## src/rtl/dap_seq_engine.sv

```systemverilog
// SWD/JTAG/SWJ bit-sequence engine: a command FIFO feeds an LSB-first shifter that
// launches bits on sclk_pulse, samples on sclk_delay_pulse and returns a response.
module dap_seq_engine #(
  parameter int DATA_W     = 64,
  parameter int FIFO_DEPTH = 4
) (
  input  logic              sclk,
  input  logic              resetn,
  input  logic              sclk_out,
  input  logic              sclk_pulse,
  input  logic              sclk_delay_pulse,
  input  logic              cmd_valid,
  output logic              cmd_ready,
  input  logic [15:0]       cmd,
  input  logic [DATA_W-1:0] cmd_data,
  output logic              rsp_valid,
  input  logic              rsp_ready,
  output logic [15:0]       rsp_flag,
  output logic [DATA_W-1:0] rsp_data,
  output logic              swclk_o,
  output logic              swdio_t,
  output logic              swdio_o,
  input  logic              swdio_i,
  input  logic              tdo_i,
  output logic              tdi_o,
  output logic              busy
);

  localparam int PTR_W = (FIFO_DEPTH > 1) ? $clog2(FIFO_DEPTH) : 1;
  localparam int CNT_W = $clog2(DATA_W + 1);
  localparam int IDX_W = (DATA_W > 1) ? $clog2(DATA_W) : 1;

  typedef enum logic [1:0] {IDLE, LOAD, SHIFT, DONE} state_t;
  state_t state, state_nxt;

  logic [15:0]       fifo_cmd  [FIFO_DEPTH];
  logic [DATA_W-1:0] fifo_data [FIFO_DEPTH];
  logic [PTR_W-1:0]  wr_ptr, rd_ptr;
  logic [PTR_W:0]    fifo_cnt;
  logic              push, pop, fifo_empty;

  logic [15:0]       head_cmd;
  logic [3:0]        head_op;
  logic              head_ok;
  logic [CNT_W-1:0]  head_bits;

  logic [15:0]       cur_cmd;
  logic [3:0]        op;
  logic              op_ok, cap_en, drive_swdio, rx_pin;
  logic [DATA_W-1:0] shift_reg;
  logic [CNT_W-1:0]  tx_cnt, rx_cnt;
  logic [IDX_W-1:0]  rx_idx;
  logic              clk_en;

  assign fifo_empty = (fifo_cnt == '0);
  assign cmd_ready  = (fifo_cnt != (PTR_W+1)'(FIFO_DEPTH));
  assign push       = cmd_valid && cmd_ready;
  assign pop        = (state == IDLE) && !fifo_empty && !rsp_valid;
  assign busy       = (state != IDLE) || !fifo_empty;
  assign swclk_o    = clk_en & ~sclk_out;

  always_ff @(posedge sclk) begin
    if (push) begin
      fifo_cmd[wr_ptr]  <= cmd;
      fifo_data[wr_ptr] <= cmd_data;
    end
  end

  always_ff @(posedge sclk or negedge resetn) begin
    if (!resetn) begin
      wr_ptr   <= '0;
      rd_ptr   <= '0;
      fifo_cnt <= '0;
    end else begin
      if (push) wr_ptr <= wr_ptr + PTR_W'(1);
      if (pop)  rd_ptr <= rd_ptr + PTR_W'(1);
      case ({push, pop})
        2'b10:   fifo_cnt <= fifo_cnt + (PTR_W+1)'(1);
        2'b01:   fifo_cnt <= fifo_cnt - (PTR_W+1)'(1);
        default: fifo_cnt <= fifo_cnt;
      endcase
    end
  end

  // Count 0 and anything wider than the shifter both mean a full DATA_W transfer.
  always_comb begin
    head_cmd = fifo_cmd[rd_ptr];
    head_op  = head_cmd[15:12];
    head_ok  = (head_op == 4'd1) || (head_op == 4'd2) || (head_op == 4'd3);
    if (head_cmd[7:0] == 8'd0 || 32'(head_cmd[7:0]) > DATA_W)
      head_bits = CNT_W'(DATA_W);
    else
      head_bits = CNT_W'(head_cmd[7:0]);
  end

  always_comb begin
    op          = cur_cmd[15:12];
    op_ok       = (op == 4'd1) || (op == 4'd2) || (op == 4'd3);
    cap_en      = ((op == 4'd2) && cur_cmd[8]) || ((op == 4'd3) && cur_cmd[9]);
    drive_swdio = (op == 4'd1) || ((op == 4'd2) && !cur_cmd[8]);
    rx_pin      = (op == 4'd3) ? tdo_i : swdio_i;
  end

  always_ff @(posedge sclk or negedge resetn) begin
    if (!resetn) state <= IDLE;
    else         state <= state_nxt;
  end

  always_comb begin
    state_nxt = state;
    case (state)
      IDLE:    if (pop) state_nxt = LOAD;
      LOAD:    state_nxt = SHIFT;
      SHIFT:   if (tx_cnt == '0 && rx_cnt == '0 && !clk_en) state_nxt = DONE;
      DONE:    state_nxt = IDLE;
      default: state_nxt = IDLE;
    endcase
  end

  // A sample is only taken once its bit has launched (rx_cnt ahead of tx_cnt), and
  // it is evaluated on the pre-launch counters so a coincident strobe samples first.
  always_ff @(posedge sclk or negedge resetn) begin
    if (!resetn) begin
      cur_cmd   <= '0;
      shift_reg <= '0;
      tx_cnt    <= '0;
      rx_cnt    <= '0;
      rx_idx    <= '0;
      clk_en    <= 1'b0;
      swdio_t   <= 1'b1;
      swdio_o   <= 1'b0;
      tdi_o     <= 1'b1;
      rsp_valid <= 1'b0;
      rsp_flag  <= '0;
      rsp_data  <= '0;
    end else begin
      if (rsp_valid && rsp_ready) rsp_valid <= 1'b0;
      case (state)
        IDLE: begin
          if (pop) begin
            cur_cmd   <= head_cmd;
            shift_reg <= fifo_data[rd_ptr];
            rx_idx    <= '0;
            rsp_data  <= '0;
            clk_en    <= 1'b0;
            tx_cnt    <= head_ok ? head_bits : '0;
            rx_cnt    <= head_ok ? head_bits : '0;
          end
        end
        LOAD: begin
          case (op)
            4'd1: swdio_t <= 1'b0;
            4'd2: swdio_t <= cur_cmd[8];
            4'd3: begin
              swdio_t <= 1'b0;
              swdio_o <= cur_cmd[10];
            end
            default: swdio_t <= swdio_t;
          endcase
        end
        SHIFT: begin
          if (sclk_delay_pulse && rx_cnt > tx_cnt) begin
            if (cap_en) rsp_data[rx_idx] <= rx_pin;
            rx_idx <= rx_idx + IDX_W'(1);
            rx_cnt <= rx_cnt - CNT_W'(1);
          end
          if (sclk_pulse) begin
            if (tx_cnt != '0) begin
              clk_en    <= 1'b1;
              tx_cnt    <= tx_cnt - CNT_W'(1);
              shift_reg <= shift_reg >> 1;
              if (op == 4'd3)       tdi_o   <= shift_reg[0];
              else if (drive_swdio) swdio_o <= shift_reg[0];
            end else begin
              clk_en <= 1'b0;
            end
          end
        end
        DONE: begin
          rsp_valid <= 1'b1;
          rsp_flag  <= op_ok ? cur_cmd : {cur_cmd[15:12], 1'b1, cur_cmd[10:0]};
        end
        default: ;
      endcase
    end
  end

endmodule
```

## config.mk

```make
export PLATFORM = ihp-sg13g2
export DESIGN_NAME = dap_seq_engine
export DESIGN_NICKNAME = d
export VERILOG_FILES = /design/src/rtl/dap_seq_engine.sv
export SDC_FILE = /design/constraint.sdc
export NUM_CORES = 1
export LEC_CHECK = 0
export BUFFER_PORTS_ARGS = -buffer_cell sg13g2_buf_2
export CAP_MARGIN = 40
export CORE_UTILIZATION = 55
export CTS_BUF_LIST = sg13g2_buf_4 sg13g2_buf_8
export CTS_CLUSTER_SIZE = 7
export DETAILED_ROUTE_END_ITERATION = 7
export GPL_ROUTABILITY_DRIVEN = 0
export PLACE_DENSITY = 0.77
export SKIP_LAST_GASP = 1
export SYNTH_ARGS = -nofsm -noshare
export SYNTH_HDL_FRONTEND = slang
export SYNTH_SLANG_ARGS = --single-unit
```

## constraint.sdc

```tcl
create_clock -name sclk -period 1.9 [get_ports sclk]
set_clock_uncertainty 0.1 [all_clocks]
set_input_delay 0.38 -clock sclk [delete_from_list [all_inputs] [get_ports sclk]]
set_output_delay 0.38 -clock sclk [all_outputs]
set_load 0.005 [all_outputs]
```

# Word level (Yosys, flattened, before mapping)
# Memories as Yosys holds them, arrays and structs flattened.
# Index checks and enable logic that the tools add are counted.
dict set report word_totals {
  reg_bits 194
  latchBits 0
  ramBits 320
  mem_bits_ro 0
  in_bits 89
  output_inout_bits 87
  wordCells 140
  mem_count 2
}
# name depth width read_ports rd_clocked_by_memory_dff write_ports line_no
set memory_table {}
lappend memory_table {fifo_data 4 64 1 0 1 37} ;# logic [DATA_W-1:0] fifo_data [FIFO_DEPTH];
lappend memory_table {fifo_cmd 4 16 1 0 1 36} ;# logic [15:0] fifo_cmd [FIFO_DEPTH];
dict set report op_classes {
  n_addsub 7
  n_mul 0
  n_div 0
  n_lt_le_gt_ge 4
  n_eq_ne 21
  shift 0
  n_mux 43
  bitwise 2
  n_reduce_logical 45
}
# operator count
set op_table {}
lappend op_table {{64-bit 2-to-1 mux} 6}
lappend op_table {{64-bit case mux with 2 select lines} 2}
lappend op_table {{64-bit bitwise mux} 1}
lappend op_table {{7-bit 2-to-1 mux} 6}
lappend op_table {{7-bit case mux with 2 select lines} 2}
lappend op_table {{2-bit inequality test, second input constant} 9}
lappend op_table {{4-bit by 2-bit equality test with 1-bit output, second input constant} 4}
lappend op_table {{7-bit logical NOT} 2}
lappend op_table {{1-bit 2-to-1 mux} 14}
lappend op_table {{7-bit by 1-bit subtractor with 7-bit output, second input constant} 2}
lappend op_table {{12-bit 2-to-1 mux} 1}
lappend op_table {{6-bit 2-to-1 mux} 2}
lappend op_table {{6-bit case mux with 2 select lines} 1}
lappend op_table {{4-bit AND reduction} 3}
lappend op_table {{2-bit nonzero test} 6}
lappend op_table {{1-bit logical AND} 11}
lappend op_table {{4-bit by 1-bit equality test with 1-bit output, second input constant} 2}
lappend op_table {{8-bit by 7-bit greater-than comparator with 1-bit output, second input constant} 1}
lappend op_table {{8-bit logical NOT} 1}
lappend op_table {{1-bit logical OR} 8}
lappend op_table {{2-bit case mux with 4 select lines} 1}
lappend op_table {{7-bit greater-than comparator} 1}
lappend op_table {{6-bit by 7-bit less-than comparator with 1-bit output, second input constant} 1}
lappend op_table {{7-bit nonzero test} 1}
lappend op_table {{21 further kinds} 34}

# Depth between registers and ports, before layout
# Gate-level depths: netlist (run 1).
dict set report logic_depth {
  ltp_word 8
  ltp_mapped 10
  ltp_nobuf 6
}

# Worst setup path after synthesis (run 1)
# Ideal clock, no wire load.
dict set report synth_timing {
  kind {register to register}
  start {register rd_ptr[0]}
  end {register rx_cnt[0]}
  setup_time_ns 0.124
  arrival_ns 1.417
  required_time_ns 1.676
  slack_ns 0.259
  stages_incl_launch_ff 10
  path_buffers 3
  period_less_slack_ns 1.641
  cell_sequence {dfrbpq_1 buf_16 buf_16 mux4_1 or4_1 nor3_1 mux2_2 buf_8 a221oi_1 a21oi_1}
}
dict set report synth_between {
  elab_chain_cells 7
  word_cells_on_any_way 13
  classes_between {order compare (1); eq/ne (3); mux (4); reduce/logical (4); memory (1)}
}
# element line_no
set synth_rtl {}
lappend synth_rtl {{start: declaration} 38} ;# logic [PTR_W-1:0] wr_ptr, rd_ptr;
lappend synth_rtl {{start signal: assignment} 76} ;# if (pop) rd_ptr <= rd_ptr + PTR_W'(1);
lappend synth_rtl {{memory read 4 x 16 bit (*)} n/a}
lappend synth_rtl {{8-bit by 7-bit greater-than comparator with 1-bit output, or another cell as far along} 90} ;# if (head_cmd[7:0] == 8'd0 || 32'(head_cmd[7:0]) > DATA_W)
lappend synth_rtl {{1-bit logical OR (on tied branches)} {90, 89}}
lappend synth_rtl {{7-bit 2-to-1 mux or 1-bit logical OR (tied branches)} {90, 89}}
lappend synth_rtl {{7-bit 2-to-1 mux (*)} 147} ;# rx_cnt <= head_ok ? head_bits : '0;
lappend synth_rtl {{7-bit 2-to-1 mux (*)} 140} ;# if (pop) begin
lappend synth_rtl {{7-bit case mux with 2 select lines (*)} 138} ;# case (state)
lappend synth_rtl {{end signal: assignment} 147}
lappend synth_rtl {{end signal: assignment} 165} ;# rx_cnt <= rx_cnt - CNT_W'(1);
lappend synth_rtl {{end: declaration} 51} ;# logic [CNT_W-1:0] tx_cnt, rx_cnt;
# Every way passes the cells marked *; elsewhere a longest branch is shown, timed or not. The select of a mux whose other input is x is not followed.
# A chain may end at the register's enable or synchronous reset.

# Worst setup path after layout (run 1)
dict set report layout_timing {
  start {register tx_cnt[6]}
  end {register rsp_data[49]}
}
dict set report layout_between {
  elab_chain_cells 4
}
# element line_no
set layout_rtl {}
lappend layout_rtl {{start: declaration} 51}
lappend layout_rtl {{start signal: assignment} 146} ;# tx_cnt <= head_ok ? head_bits : '0;
lappend layout_rtl {{start signal: assignment} 170} ;# tx_cnt <= tx_cnt - CNT_W'(1);
lappend layout_rtl {{7-bit greater-than comparator} 162} ;# if (sclk_delay_pulse && rx_cnt > tx_cnt) begin
lappend layout_rtl {{1-bit logical AND} 162}
lappend layout_rtl {{2-bit inequality test (no source line)} n/a}
lappend layout_rtl {{4-bit AND reduction (no source line)} n/a}
lappend layout_rtl {{end signal: indexed assignment} 163} ;# if (cap_en) rsp_data[rx_idx] <= rx_pin;
lappend layout_rtl {{end: declaration} 19} ;# output logic [DATA_W-1:0] rsp_data,
# Every way passes these cells.

==> results.md, run 1 <==
- Status: complete, but fails checks
- Failing checks: max-fanout violations
- CP endpoint kind: flop
- Top routing layer in use: Metal5
- Drt pass-1 iters: 4
- RSZ-0062 raised after global routing: false
- Peak VDD IR: ~18 mV
- Synth area leader: dfrbpq_1
- DR vias: roughly 16000
- Largest cells by area after synthesis: dfrbpq_1 (59%), mux2_1 (15%), mux4_1 (7.1%), a21oi_1 (4.2%), o21ai_1 (3.7%)
- Critical Setup Path Class: flop to flop
- Metal3 WL: ~35000 um
- CP Launch Type: flop
- Min Clock Period, post-route: around 1.8 ns
- Register Area: about 25000 um2
- Die Ht: 314 um
- Max-fanout violation count: 1
- Row cnt: 73
- Per-cell routed wire length: 31.0 um
- Antenna viol nets, final: 0
- HPWL Detailed: roughly 58000 um
- Register with the most flip-flops: fifo_data
- # port buffers: ~180
- Comb pwr share: 0.303
- Worst hold path depth: 2
- Initial DRC Count: approximately 830
- Mapped cell area: 42900 um2
- Core area: ~77000 um2
- CTS Buffer Depth: 3
- Switch Pwr: a little over 10 mW
- Max-cap violations: 0
- Final hold violation count: 0
- Critical Path RT: roughly 2.0 ns
- Finish-stage setup viols: 0
- Yosys cell types: 37
- Internal: between 30 and 40 mW
- Commonest non-fill, non-tap cell in the layout: dfrbpq_1
- Slew Viols, Final: 0
- Largest net degree at the start of global routing: 17
- # fillers: 3556
- First-pass GRT wire length: around 120000 um
- Flops & latches, synth: ~510
- Leakage: a little over 2000 nW
- Mapped Cells: 1830
- Total Neg Setup Slack: 0 ns
- Data arrival time of the worst path: 1.87 ns
- Sequential area share after synthesis: 0.587
- Final nets: roughly 2600
- Max-Slew Margin vs Limit: 0.831
- Worst min path class: input pin to flop
- Area after DPL: approximately 47000 um2
- CTS sink cnt: between 500 and 600
- CTS H-tree depth: 4
- Synth top area share: 0.587
- Vias per cell: 6.28
- DRC viols: 0
- Commonest non-fill, non-tap cells in the layout: dfrbpq_1 (513), mux2_1 (354), tiehi (320)
- Initial antenna violation count: 0
- Pwr dens: approximately 860 nW/um2
- Switching Share: 0.242
- Largest register FFs: 256
- Reg clk slew, reported paths: ~0.030 ns
- Most common flop cell mapped by yosys: dfrbpq_1
- Layout cell share with drive strength beyond 1: 0.141
- Multi-input gate area: about 16000 um2
- ANT cells: 0
- DIE WIDTH: between 300 and 400 um
- Worst-skew pair later-pin latency: about 0.35 ns
- Metal2 Routed Length: 40800 um
- Grt ovf: 0
- CTS tree: built
- Final worst path period share: 0.934
- Metal4 WL: 1770 um
- Initial Util: 0.558
- IO Pins: between 150 and 200
- Sequential Power Share: 0.544
- Num CTS Buffers: 91
- CP max FO: 8
- Worst-case reg-to-reg path depth: 7
- Total routed wirelength: 77200 um
- Final instance area: approximately 49000 um2
- Worst Tran Pin Value: between 0.4 and 0.5 ns
- GRT Util Overall: 0.101
- Max Freq: between 500 and 600 MHz
- Average size of a mapped cell: approximately 23 um2
- Die area: approximately 99000 um2
- Vias in the first global route: 16600
- CTS root buffer: buf_8
- P&R area growth vs syn: 15.1%
- Clock power frac: 0.153
- Tap Cells: 0
- Synth warn: 1
- Hold-fix buffers, CTS: 0
power groups by stage:
stage          Combinational [mW]  Clock [mW]  Sequential, mW
5_1_grt                      14.0        6.96            23.5
2_1_floorplan                10.4           0            22.4
3_3_place_gp                 12.4           0            23.1
4_1_cts                      12.9        6.55            23.2
6_report                     12.9        6.52            23.1
3_5_place_dp                 12.8           0            23.3
worst max-delay path, stage by stage (launching register included):
cell	delay, ns
dfrbpq_1	0.22
nor2b_1	0.11
or4_1	0.18
a221oi_1	0.15
o21ai_1	0.15
buf_1	0.16
or4_1	0.40
o21ai_1	0.15
per-layer routing:
layer   vias up  global-route usage
Metal5        -            0.000105
Metal2     7321               0.246
Metal1     8042                   -
Metal3      267               0.163
Metal4        7             0.00129
repair_timing:
action	4_1_cts	5_1_grt
endpoints found under the hold margin	0	0
setup buffers	0	2
gates resized for setup	0	3
setup endpoints to repair	0	18
cell usage after synthesis (20+ instances only):
master	n
nor2_1	94
nand2_1	29
dfrbpq_1	514
a21oi_1	198
mux2_1	354
inv_1	20
mux4_1	80
o21ai_1	173
buf_4	36
buf_1	73
and2_1	67
buf_2	63
logic make-up after synthesis:
group,count (synthesis),share of synthesized area
DFF,514,0.587
muxes,436,0.222
AOI/OAI and AO/OA,393,0.0845
and+or+nand+nor,275,0.0566
buffers and inverters,204,0.0480
xor gates and xnor gates,7,0.00237
other,1,0.000169
layout make-up:
cell class	count	area share
Tie cell	320	0.0470
Timing Repair Buffer	425	0.0770
Multi-Input combinational cell	1111	0.317
Clock buffer	97	0.0463
Inverter	20	0.00220
Sequential cell	514	0.510
Clock inverter	1	0.000220
final timing paths:
check,startpoint,endpoint,slack (ns)
worst max-delay path,tx_cnt[6]$_DFFE_PN0P_,rsp_data[49]$_DFFE_PN0P_,0.12
worst min-delay path,rsp_ready,rsp_valid$_DFFE_PN0P_,0.08
worst max register to register,tx_cnt[6]$_DFFE_PN0P_,rsp_data[49]$_DFFE_PN0P_,0.12
worst min register to register,shift_reg[0]$_DFFE_PN0P_,tdi_o$_DFFE_PN1P_,0.17
max in group asynchronous,resetn,tx_cnt[0]$_DFFE_PN0P_,1.00
min in group asynchronous,resetn,rsp_data[14]$_DFFE_PN0P_,0.15
through the flow:
step                power, mW  std cells  hold WS, ns  worst slack (ns)   util
floorplan                32.8       2149        0.147             0.259      -
global placement         35.5       2388        0.161             0.146  0.612
detailed placement       36.1       2388        0.159            0.0631  0.612
CTS                      42.6       2486       0.0449            0.0512  0.641
global route             44.5       2488       0.0297            0.0165  0.642
finish                   42.5       2488       0.0835             0.125  0.642
Note: power is estimated with default switching activity, not from simulation.
==> inputs of run 2 (changes only) <==
--- a/config.mk
+++ b/config.mk
@@ -5,14 +5,16 @@
 export SDC_FILE = /design/constraint.sdc
 export NUM_CORES = 1
 export LEC_CHECK = 0
+export ABC_AREA = 1
 export BUFFER_PORTS_ARGS = -buffer_cell sg13g2_buf_2
 export CAP_MARGIN = 40
+export CORE_ASPECT_RATIO = 1.2
 export CORE_UTILIZATION = 55
 export CTS_BUF_LIST = sg13g2_buf_4 sg13g2_buf_8
 export CTS_CLUSTER_SIZE = 7
 export DETAILED_ROUTE_END_ITERATION = 7
 export GPL_ROUTABILITY_DRIVEN = 0
-export PLACE_DENSITY = 0.77
+export PLACE_DENSITY = 0.76
 export SKIP_LAST_GASP = 1
 export SYNTH_ARGS = -nofsm -noshare
 export SYNTH_HDL_FRONTEND = slang
==> results.md, run 2 <==
- Status: complete, but fails checks
- Failing checks: max-fanout violations
- Max-Slew Margin vs Limit: 0.761 (-0.0700)
- CTS H-tree depth: 4 (unchanged)
- CTS root buffer: buf_8
- Max Freq: 570 MHz (+1.3%)
- Worst min path class: input pin to flop
- DRC viols: 0 (unchanged)
- Most common flop cell mapped by yosys: dfrbpq_1
- Max-cap violations: 0 (unchanged)
- Commonest non-fill, non-tap cell in the layout: nand2_1
- Slew Viols, Final: 0 (unchanged)
- DIE WIDTH: 301 um (-4.3%)
- Commonest cells in the netlist: nand2_1 (712), dfrbpq_1 (514), o21ai_1 (496), inv_1 (273), a21oi_1 (235)
- Final instance area: 53100 um2 (+7.6%)
- Antenna viol nets, final: 0 (unchanged)
- IO Pins: 176 (unchanged)
- Final worst path period share: 0.923 (-0.0116)
- Hold WS: 0.0817 ns (-0.00186 ns)
- Die area: 107000 um2 (+7.8%)
- DR vias: 21800 (+40%)
- CTS tree: built
- Initial antenna violation count: 0 (unchanged)
- Sequential area share after synthesis: 0.540 (-0.0471)
- Reg clk slew, reported paths: 0.03 ns (about the same)
- Largest cells by area after synthesis: dfrbpq_1 (54%), nand2_1 (11%), o21ai_1 (9.6%), a21oi_1 (4.6%), inv_1 (3.2%)
- # port buffers: 175 (unchanged)
- Layout cell share with drive strength beyond 1: 0.104 (-0.0366)
- Area after DPL: 50800 um2 (+7.9%)
- Pwr dens: 782 nW/um2 (-9.2%)
- Finish-stage setup viols: 0 (unchanged)
- Synth top area share: 0.540 (-0.0471)
- Initial Util: 0.554 (-0.00402)
- Max-fanout violation count: 1 (unchanged)
- Register with the most flip-flops: fifo_data
- Core area: 84300 um2 (+9.5%)
- Num CTS Buffers: 91 (unchanged)
- Final hold violation count: 0 (unchanged)
- Largest register FFs: 256 (unchanged)
- Worst-skew pair later-pin latency: 0.35 ns (about the same)
- # fillers: 4365 (+23%)
- CTS Buffer Depth: 3 (unchanged)
- Crit path buf inv count: 5 (+4)
- Synth area leader: dfrbpq_1
- RSZ-0062 raised after global routing: false
- Tap Cells: 0 (unchanged)
- Data arrival time of the worst path: 1.87 ns (about the same)
- Grt ovf: 0 (unchanged)
- CP endpoint kind: flop
- CP max FO: 8 (unchanged)
- Leakage: 2220 nW (+7.4%)
- Post-Place Cells: 3631 (+52%)
- Yosys cell types: 32 (-14%)
- Vias in the first global route: 21600 (+30%)
- Per-cell routed wire length: 23.8 um (-23%)
- Vias per cell: 5.85 (-7.0%)
- Worst Tran Pin Value: 0.598 ns (+0.175 ns)
- GRT Util Overall: 0.106 (+0.00573)
- HPWL Detailed: 68600 um (+18%)
- Row cnt: 84 (+15%)
- Worst path slowest cell: dfrbpq_1
- Final nets: 3817 (+48%)
- Die Ht: 354 um (+13%)
- Pre-CTS WS: -0.0679 ns (-0.131 ns)
- Min Clock Period, post-route: 1.75 ns (-0.0220 ns)
- Drt pass-1 iters: 5 (+1)
- CP peak stage delay: 0.20 ns (-0.20 ns)
- First-pass GRT wire length: 140000 um (+18%)
- Total routed wirelength: 88800 um (+15%)
- CP Launch Type: flop
- Initial DRC Count: 1193 (+43%)
- ANT cells: 0 (unchanged)
- Cell Chain, Critical Path: nor2_2 -> nand2_1 -> nand2_2 -> inv_1 -> nand3_1 -> buf_4 -> buf_2 -> buf_2 -> buf_1 -> nand2_1 -> o21ai_1
- Largest net degree at the start of global routing: 17 (unchanged)
- P&R area growth vs syn: 13.9%
- Slack of the critical path: 0.147 ns (+0.0220 ns)
- Count leader, synth: nand2_1
- Mapped Cells: 2974 (+63%)
- Total Neg Setup Slack: 0 ns (unchanged)
- Hold-fix buffers, CTS: 0 (unchanged)
- Critical Setup Path Class: flop to flop
- Family with the most delay on the worst path: buffers and inverters
- Synth warn: 1 (unchanged)
- Average size of a mapped cell: 15.7 um2 (-33%)
- Flops & latches, synth: 514 (unchanged)
- Critical Path RT: 2.02 ns (+0.02 ns)
- Non-Filler Instances: 3733 (+50%)
- CTS sink cnt: 514 (unchanged)
- Commonest non-fill, non-tap cells in the layout: nand2_1 (712), dfrbpq_1 (514), o21ai_1 (496)
- Peak VDD IR: 38.5 mV (+120%)
- Mapped cell area: 46700 um2 (+8.7%)
[run 2: changes by cell type after synthesis, sizes merged, moves of 11 or more]
cell,change
a21oi,+48
mux2,-341
nor2,+11
inv,+261
or4,-12
buf,+62
mux4,-80
and2,-66
a21o,+64
o21ai,+323
nand3,+141
nand4,+63
nand2,+693
[run 2: layout make-up]
type                            count  area, um2  share of cell area
Tie cell                          320       2320              0.0437
Multi-Input combinational cell   1932      16700               0.315
Sequential cell                   514      25200               0.474
Clock buffer                       97       2290              0.0431
Inverter                          281       1590              0.0299
Clock inverter                      1       10.9            0.000205
Timing Repair Buffer              588       5010              0.0943
[run 2: worst reg2reg max path: stages, from the launching register on]
cell,delay (ns)
dfrbpq_1,0.20
nor2_2,0.12
nand2_1,0.10
nand2_2,0.10
inv_1,0.13
nand3_1,0.09
buf_4,0.14
buf_2,0.13
buf_2,0.17
buf_1,0.19
nand2_1,0.10
o21ai_1,0.06
[run 2: power by group]
| part | total (mW) | switching, mW | internal [mW] |
|---|---|---|---|
| logic | 12.8 | 8.08 | 4.76 |
| clock network | 6.52 | 2.77 | 3.75 |
| registers | 22.2 | 1.50 | 20.7 |
| total | 41.6 | 12.4 | 29.2 |
[run 2: final timing paths]
check / endpoint / cells after the start / startpoint / slack [ns]
worst min-delay path: rsp_valid$_DFFE_PN0P_ / 2 / rsp_ready / 0.08
max in group asynchronous: rx_idx[3]$_DFFE_PN0P_ / 4 / resetn / 0.89
worst max-delay path: fifo_data[3][60]$_DFFE_PP_ / 11 / fifo_cnt[0]$_DFFE_PN0P_ / 0.15
worst max register to register: fifo_data[3][60]$_DFFE_PP_ / 11 / fifo_cnt[0]$_DFFE_PN0P_ / 0.15
worst min register to register: rsp_data[61]$_DFFE_PN0P_ / 2 / rsp_data[61]$_DFFE_PN0P_ / 0.18
min in group asynchronous: rsp_flag[12]$_DFFE_PN0P_ / 2 / resetn / 0.35
[run 2: cells by family (layout without fill, tap and decap cells)]
group	Yosys count	in the layout	share of synthesized area
other cells	1	320	0.000156
mux	15	15	0.00583
flops	514	514	0.540
simple gates	1076	1076	0.181
buf+inv	527	967	0.102
xor+xnor	9	9	0.00280
compound gates	832	832	0.169
[run 2: repair_timing]
item                                    4_1_cts  5_1_grt
pin swaps                                     1        0
hold endpoints to repair                      0        0
endpoints found under the setup margin       13       30
gates resized for setup                       2        7
setup buffers                                 2        2
[run 2: stage by stage]
step / power (mW) / utilization
finish: 41.6 / 0.631
global route: 43.9 / 0.631
CTS: 41.5 / 0.630
detailed placement: 34.9 / 0.603
global placement: 34.3 / 0.602
floorplan: 32.0 / -
[run 2: per-layer routing]
layer / wire length (um) / global-route usage / share of wire / up-vias
Metal1: - / - / - / 11400
Metal2: 47000 / 0.262 / 0.53 / 9931
Metal3: 39000 / 0.170 / 0.44 / 513
Metal4: 2810 / 0.00145 / 0.032 / 4
Metal5: 10 / 0 / 0.00011 / -
==> inputs of run 3 (changes only) <==
--- a/config.mk
+++ b/config.mk
@@ -5,7 +5,6 @@
 export SDC_FILE = /design/constraint.sdc
 export NUM_CORES = 1
 export LEC_CHECK = 0
-export ABC_AREA = 1
 export BUFFER_PORTS_ARGS = -buffer_cell sg13g2_buf_2
 export CAP_MARGIN = 40
 export CORE_ASPECT_RATIO = 1.2
@@ -14,7 +13,7 @@
 export CTS_CLUSTER_SIZE = 7
 export DETAILED_ROUTE_END_ITERATION = 7
 export GPL_ROUTABILITY_DRIVEN = 0
-export PLACE_DENSITY = 0.76
+export PLACE_DENSITY = 0.77
 export SKIP_LAST_GASP = 1
 export SYNTH_ARGS = -nofsm -noshare
 export SYNTH_HDL_FRONTEND = slang
==> results.md, run 3 (synthesized netlist as in run 1, its figures left out) <==
- Internal: 32.0 mW (+9.7%)
- Metal3 WL: 33300 um (-15%)
- Failing checks: max-fanout violations
- Worst path slowest cell: or4_1
- Max-fanout violation count: 1 (unchanged)
- Initial DRC Count: 791 (-34%)
- Slack of the critical path: 0.174 ns (+0.0277 ns)
- Critical Path RT: 2.00 ns (-0.02 ns)
- Largest register FFs: 256 (unchanged)
- Total routed wirelength: 75000 um (-16%)
- Final instance area: 49200 um2 (-7.4%)
- Min Clock Period, post-route: 1.73 ns (-0.0277 ns)
- Metal2 Routed Length: 40000 um (-15%)
- Max-cap violations: 0 (unchanged)
- Post-layout utilization of the core: 0.640 (+0.00925)
- ANT cells: 0 (unchanged)
- CTS tree: built
- Clock power frac: 0.154 (-0.003)
- Initial Util: 0.558 (+0.00419)
- CP peak stage delay: 0.37 ns (+0.17 ns)
- Crit Reg-Reg Endpoint: rsp_data[34]$_DFFE_PN0P_
- # fillers: 3588 (-18%)
- Pwr Total: 42.1 mW (+1.3%)
- Register with the most flip-flops: fifo_data
- Drt pass-1 iters: 5 (unchanged)
- Data arrival time of the worst path: 1.83 ns (-0.04 ns)
- Pre-CTS WS: 0.0689 ns (+0.137 ns)
- CTS Buffer Depth: 3 (unchanged)
- Tap Cells: 0 (unchanged)
- Worst min path class: input pin to flop
- IO Pins: 176 (unchanged)
- Row cnt: 80 (-4.8%)
- Crit path buf inv count: 2 (-3)
- Switching Share: 0.239 (-0.0587)
- Family with the most delay on the worst path: simple AND/OR/NAND/NOR gates
- Vias in the first global route: 16600 (-23%)
- Vias per cell: 6.24 (+6.7%)
- Worst-case reg-to-reg path depth: 8 (-3)
- Finish-stage setup viols: 0 (unchanged)
- Core area: 76900 um2 (-8.7%)
- CP max FO: 8 (unchanged)
- HPWL Detailed: 57300 um (-16%)
- Metal4 WL: 1710 um (-39%)
- Largest net degree at the start of global routing: 17 (unchanged)
- # port buffers: 175 (unchanged)
- HP Start: rsp_ready
- Cell Chain, Critical Path: nor2b_1 -> or4_1 -> a221oi_1 -> o21ai_1 -> buf_4 -> buf_1 -> or4_1 -> o21ai_1
- Layout cell share with drive strength beyond 1: 0.140 (+0.0350)
- Switch Pwr: 10.0 mW (-19%)
- Num CTS Buffers: 91 (unchanged)
- DRC viols: 0 (unchanged)
- Status: complete, but fails checks
- CTS sink cnt: 514 (unchanged)
- Non-Filler Instances: 2480 (-34%)
- GRT Util Overall: 0.0991 (-0.00732)
- Per-cell routed wire length: 30.2 um (+27%)
- Worst Tran Pin Value: 0.411 ns (-0.187 ns)
- Max-Slew Margin vs Limit: 0.836 (+0.0746)
- First-pass GRT wire length: 117000 um (-16%)
- Commonest non-fill, non-tap cell in the layout: dfrbpq_1
- Final worst path period share: 0.908 (-0.0146)
- Sequential Power Share: 0.548 (+0.014)
- Comb pwr share: 0.298 (-0.011)
- CTS root buffer: buf_8
- CP Launch Type: flop
- Post-Place Cells: 2379 (-34%)
- Total Neg Setup Slack: 0 ns (unchanged)
- Worst-skew pair later-pin latency: 0.35 ns (about the same)
- Die Ht: 341 um (-3.7%)
- Flop2flop setup slack: 0.17 ns (+0.03 ns)
- RR Startpoint: tx_cnt[6]$_DFFE_PN0P_
- RSZ-0062 raised after global routing: false
- Slew Viols, Final: 0 (unchanged)
- Register Area: 25200 um2 (unchanged)
- Commonest non-fill, non-tap cells in the layout: dfrbpq_1 (514), mux2_1 (354), tiehi (320)
- Pwr dens: 855 nW/um2 (+9.4%)
- Peak VDD IR: 19.7 mV (-49%)
- Final nets: 2564 (-33%)
- DR vias: 15500 (-29%)
- Critical Setup Path Class: flop to flop
- Area after DPL: 46900 um2 (-7.7%)
- P&R area growth vs syn: 14.7%
- Leakage: 2070 nW (-6.7%)
- Final hold violation count: 0 (unchanged)
- Antenna viol nets, final: 0 (unchanged)
- Worst hold path depth: 2 (unchanged)
- Reg clk slew, reported paths: 0.03 ns (about the same)
- Initial antenna violation count: 0 (unchanged)
- Hold WS: 0.0702 ns (-0.0115 ns)
- CTS H-tree depth: 4 (unchanged)
- Grt ovf: 0 (unchanged)
- DIE WIDTH: 290 um (-3.6%)
- Die area: 98900 um2 (-7.2%)
- Hold-critical path endpoint: rsp_valid$_DFFE_PN0P_
- Max Freq: 579 MHz (+1.6%)
- CP endpoint kind: flop
- Multi-input gate area: 15700 um2 (-6.4%)
## run 3: cell count changes in the layout (fill, tap and decap cells not counted), moves of 66 or more
cell     delta
o21ai_1   -323
buf_1     -153
inv_1     -252
nand3_1   -141
nand2_1   -683
mux4_1     +80
mux2_1    +339
and2_1     +66
## run 3: what timing repair did
action,in CTS,in global routing
setup endpoints to repair,0,32
setup buffers,0,3
hold buffers,0,0
gates resized for setup,0,5
## run 3: power groups by stage
stage,clock (mW),combinational (mW),sequential (mW)
2_1_floorplan,0,10.4,22.4
3_3_place_gp,0,12.1,23.1
3_5_place_dp,0,12.5,23.2
4_1_cts,6.54,12.6,23.1
5_1_grt,6.95,13.7,23.5
6_report,6.48,12.5,23.1
## run 3: cell type report
type / instances / share of cell area
clock buffer: 97 / 0.0465
clock inverter: 1 / 0.000221
inverter: 20 / 0.00221
multi-input combinational: 1111 / 0.319
sequential: 514 / 0.512
tie: 320 / 0.0472
timing repair buffer: 417 / 0.0738
## run 3: worst max path at each step
stage	slack, ns	cells after the start	start	to
after global routing	0.04	9	fifo_cnt[0]$_DFFE_PN0P_	rsp_data[19]$_DFFE_PN0P_
final	0.17	8	tx_cnt[6]$_DFFE_PN0P_	rsp_data[34]$_DFFE_PN0P_
after detailed placement	0.07	8	rd_ptr[0]$_DFFE_PN0P_	shift_reg[10]$_DFFE_PN0P_
after floorplan	0.26	9	rd_ptr[0]$_DFFE_PN0P_	rx_cnt[0]$_DFFE_PN0P_
after global placement	0.09	6	cmd_valid	fifo_data[0][41]$_DFFE_PP_
after CTS	0.06	8	rd_ptr[0]$_DFFE_PN0P_	shift_reg[10]$_DFFE_PN0P_
## run 3: layer usage
layer / global-route usage / up-vias / part of all wire
Metal1: - / 8014 / -
Metal2: 0.245 / 7208 / 0.53
Metal3: 0.158 / 251 / 0.44
Metal4: 0.00255 / 0 / 0.023
Metal5: 0 / - / 0
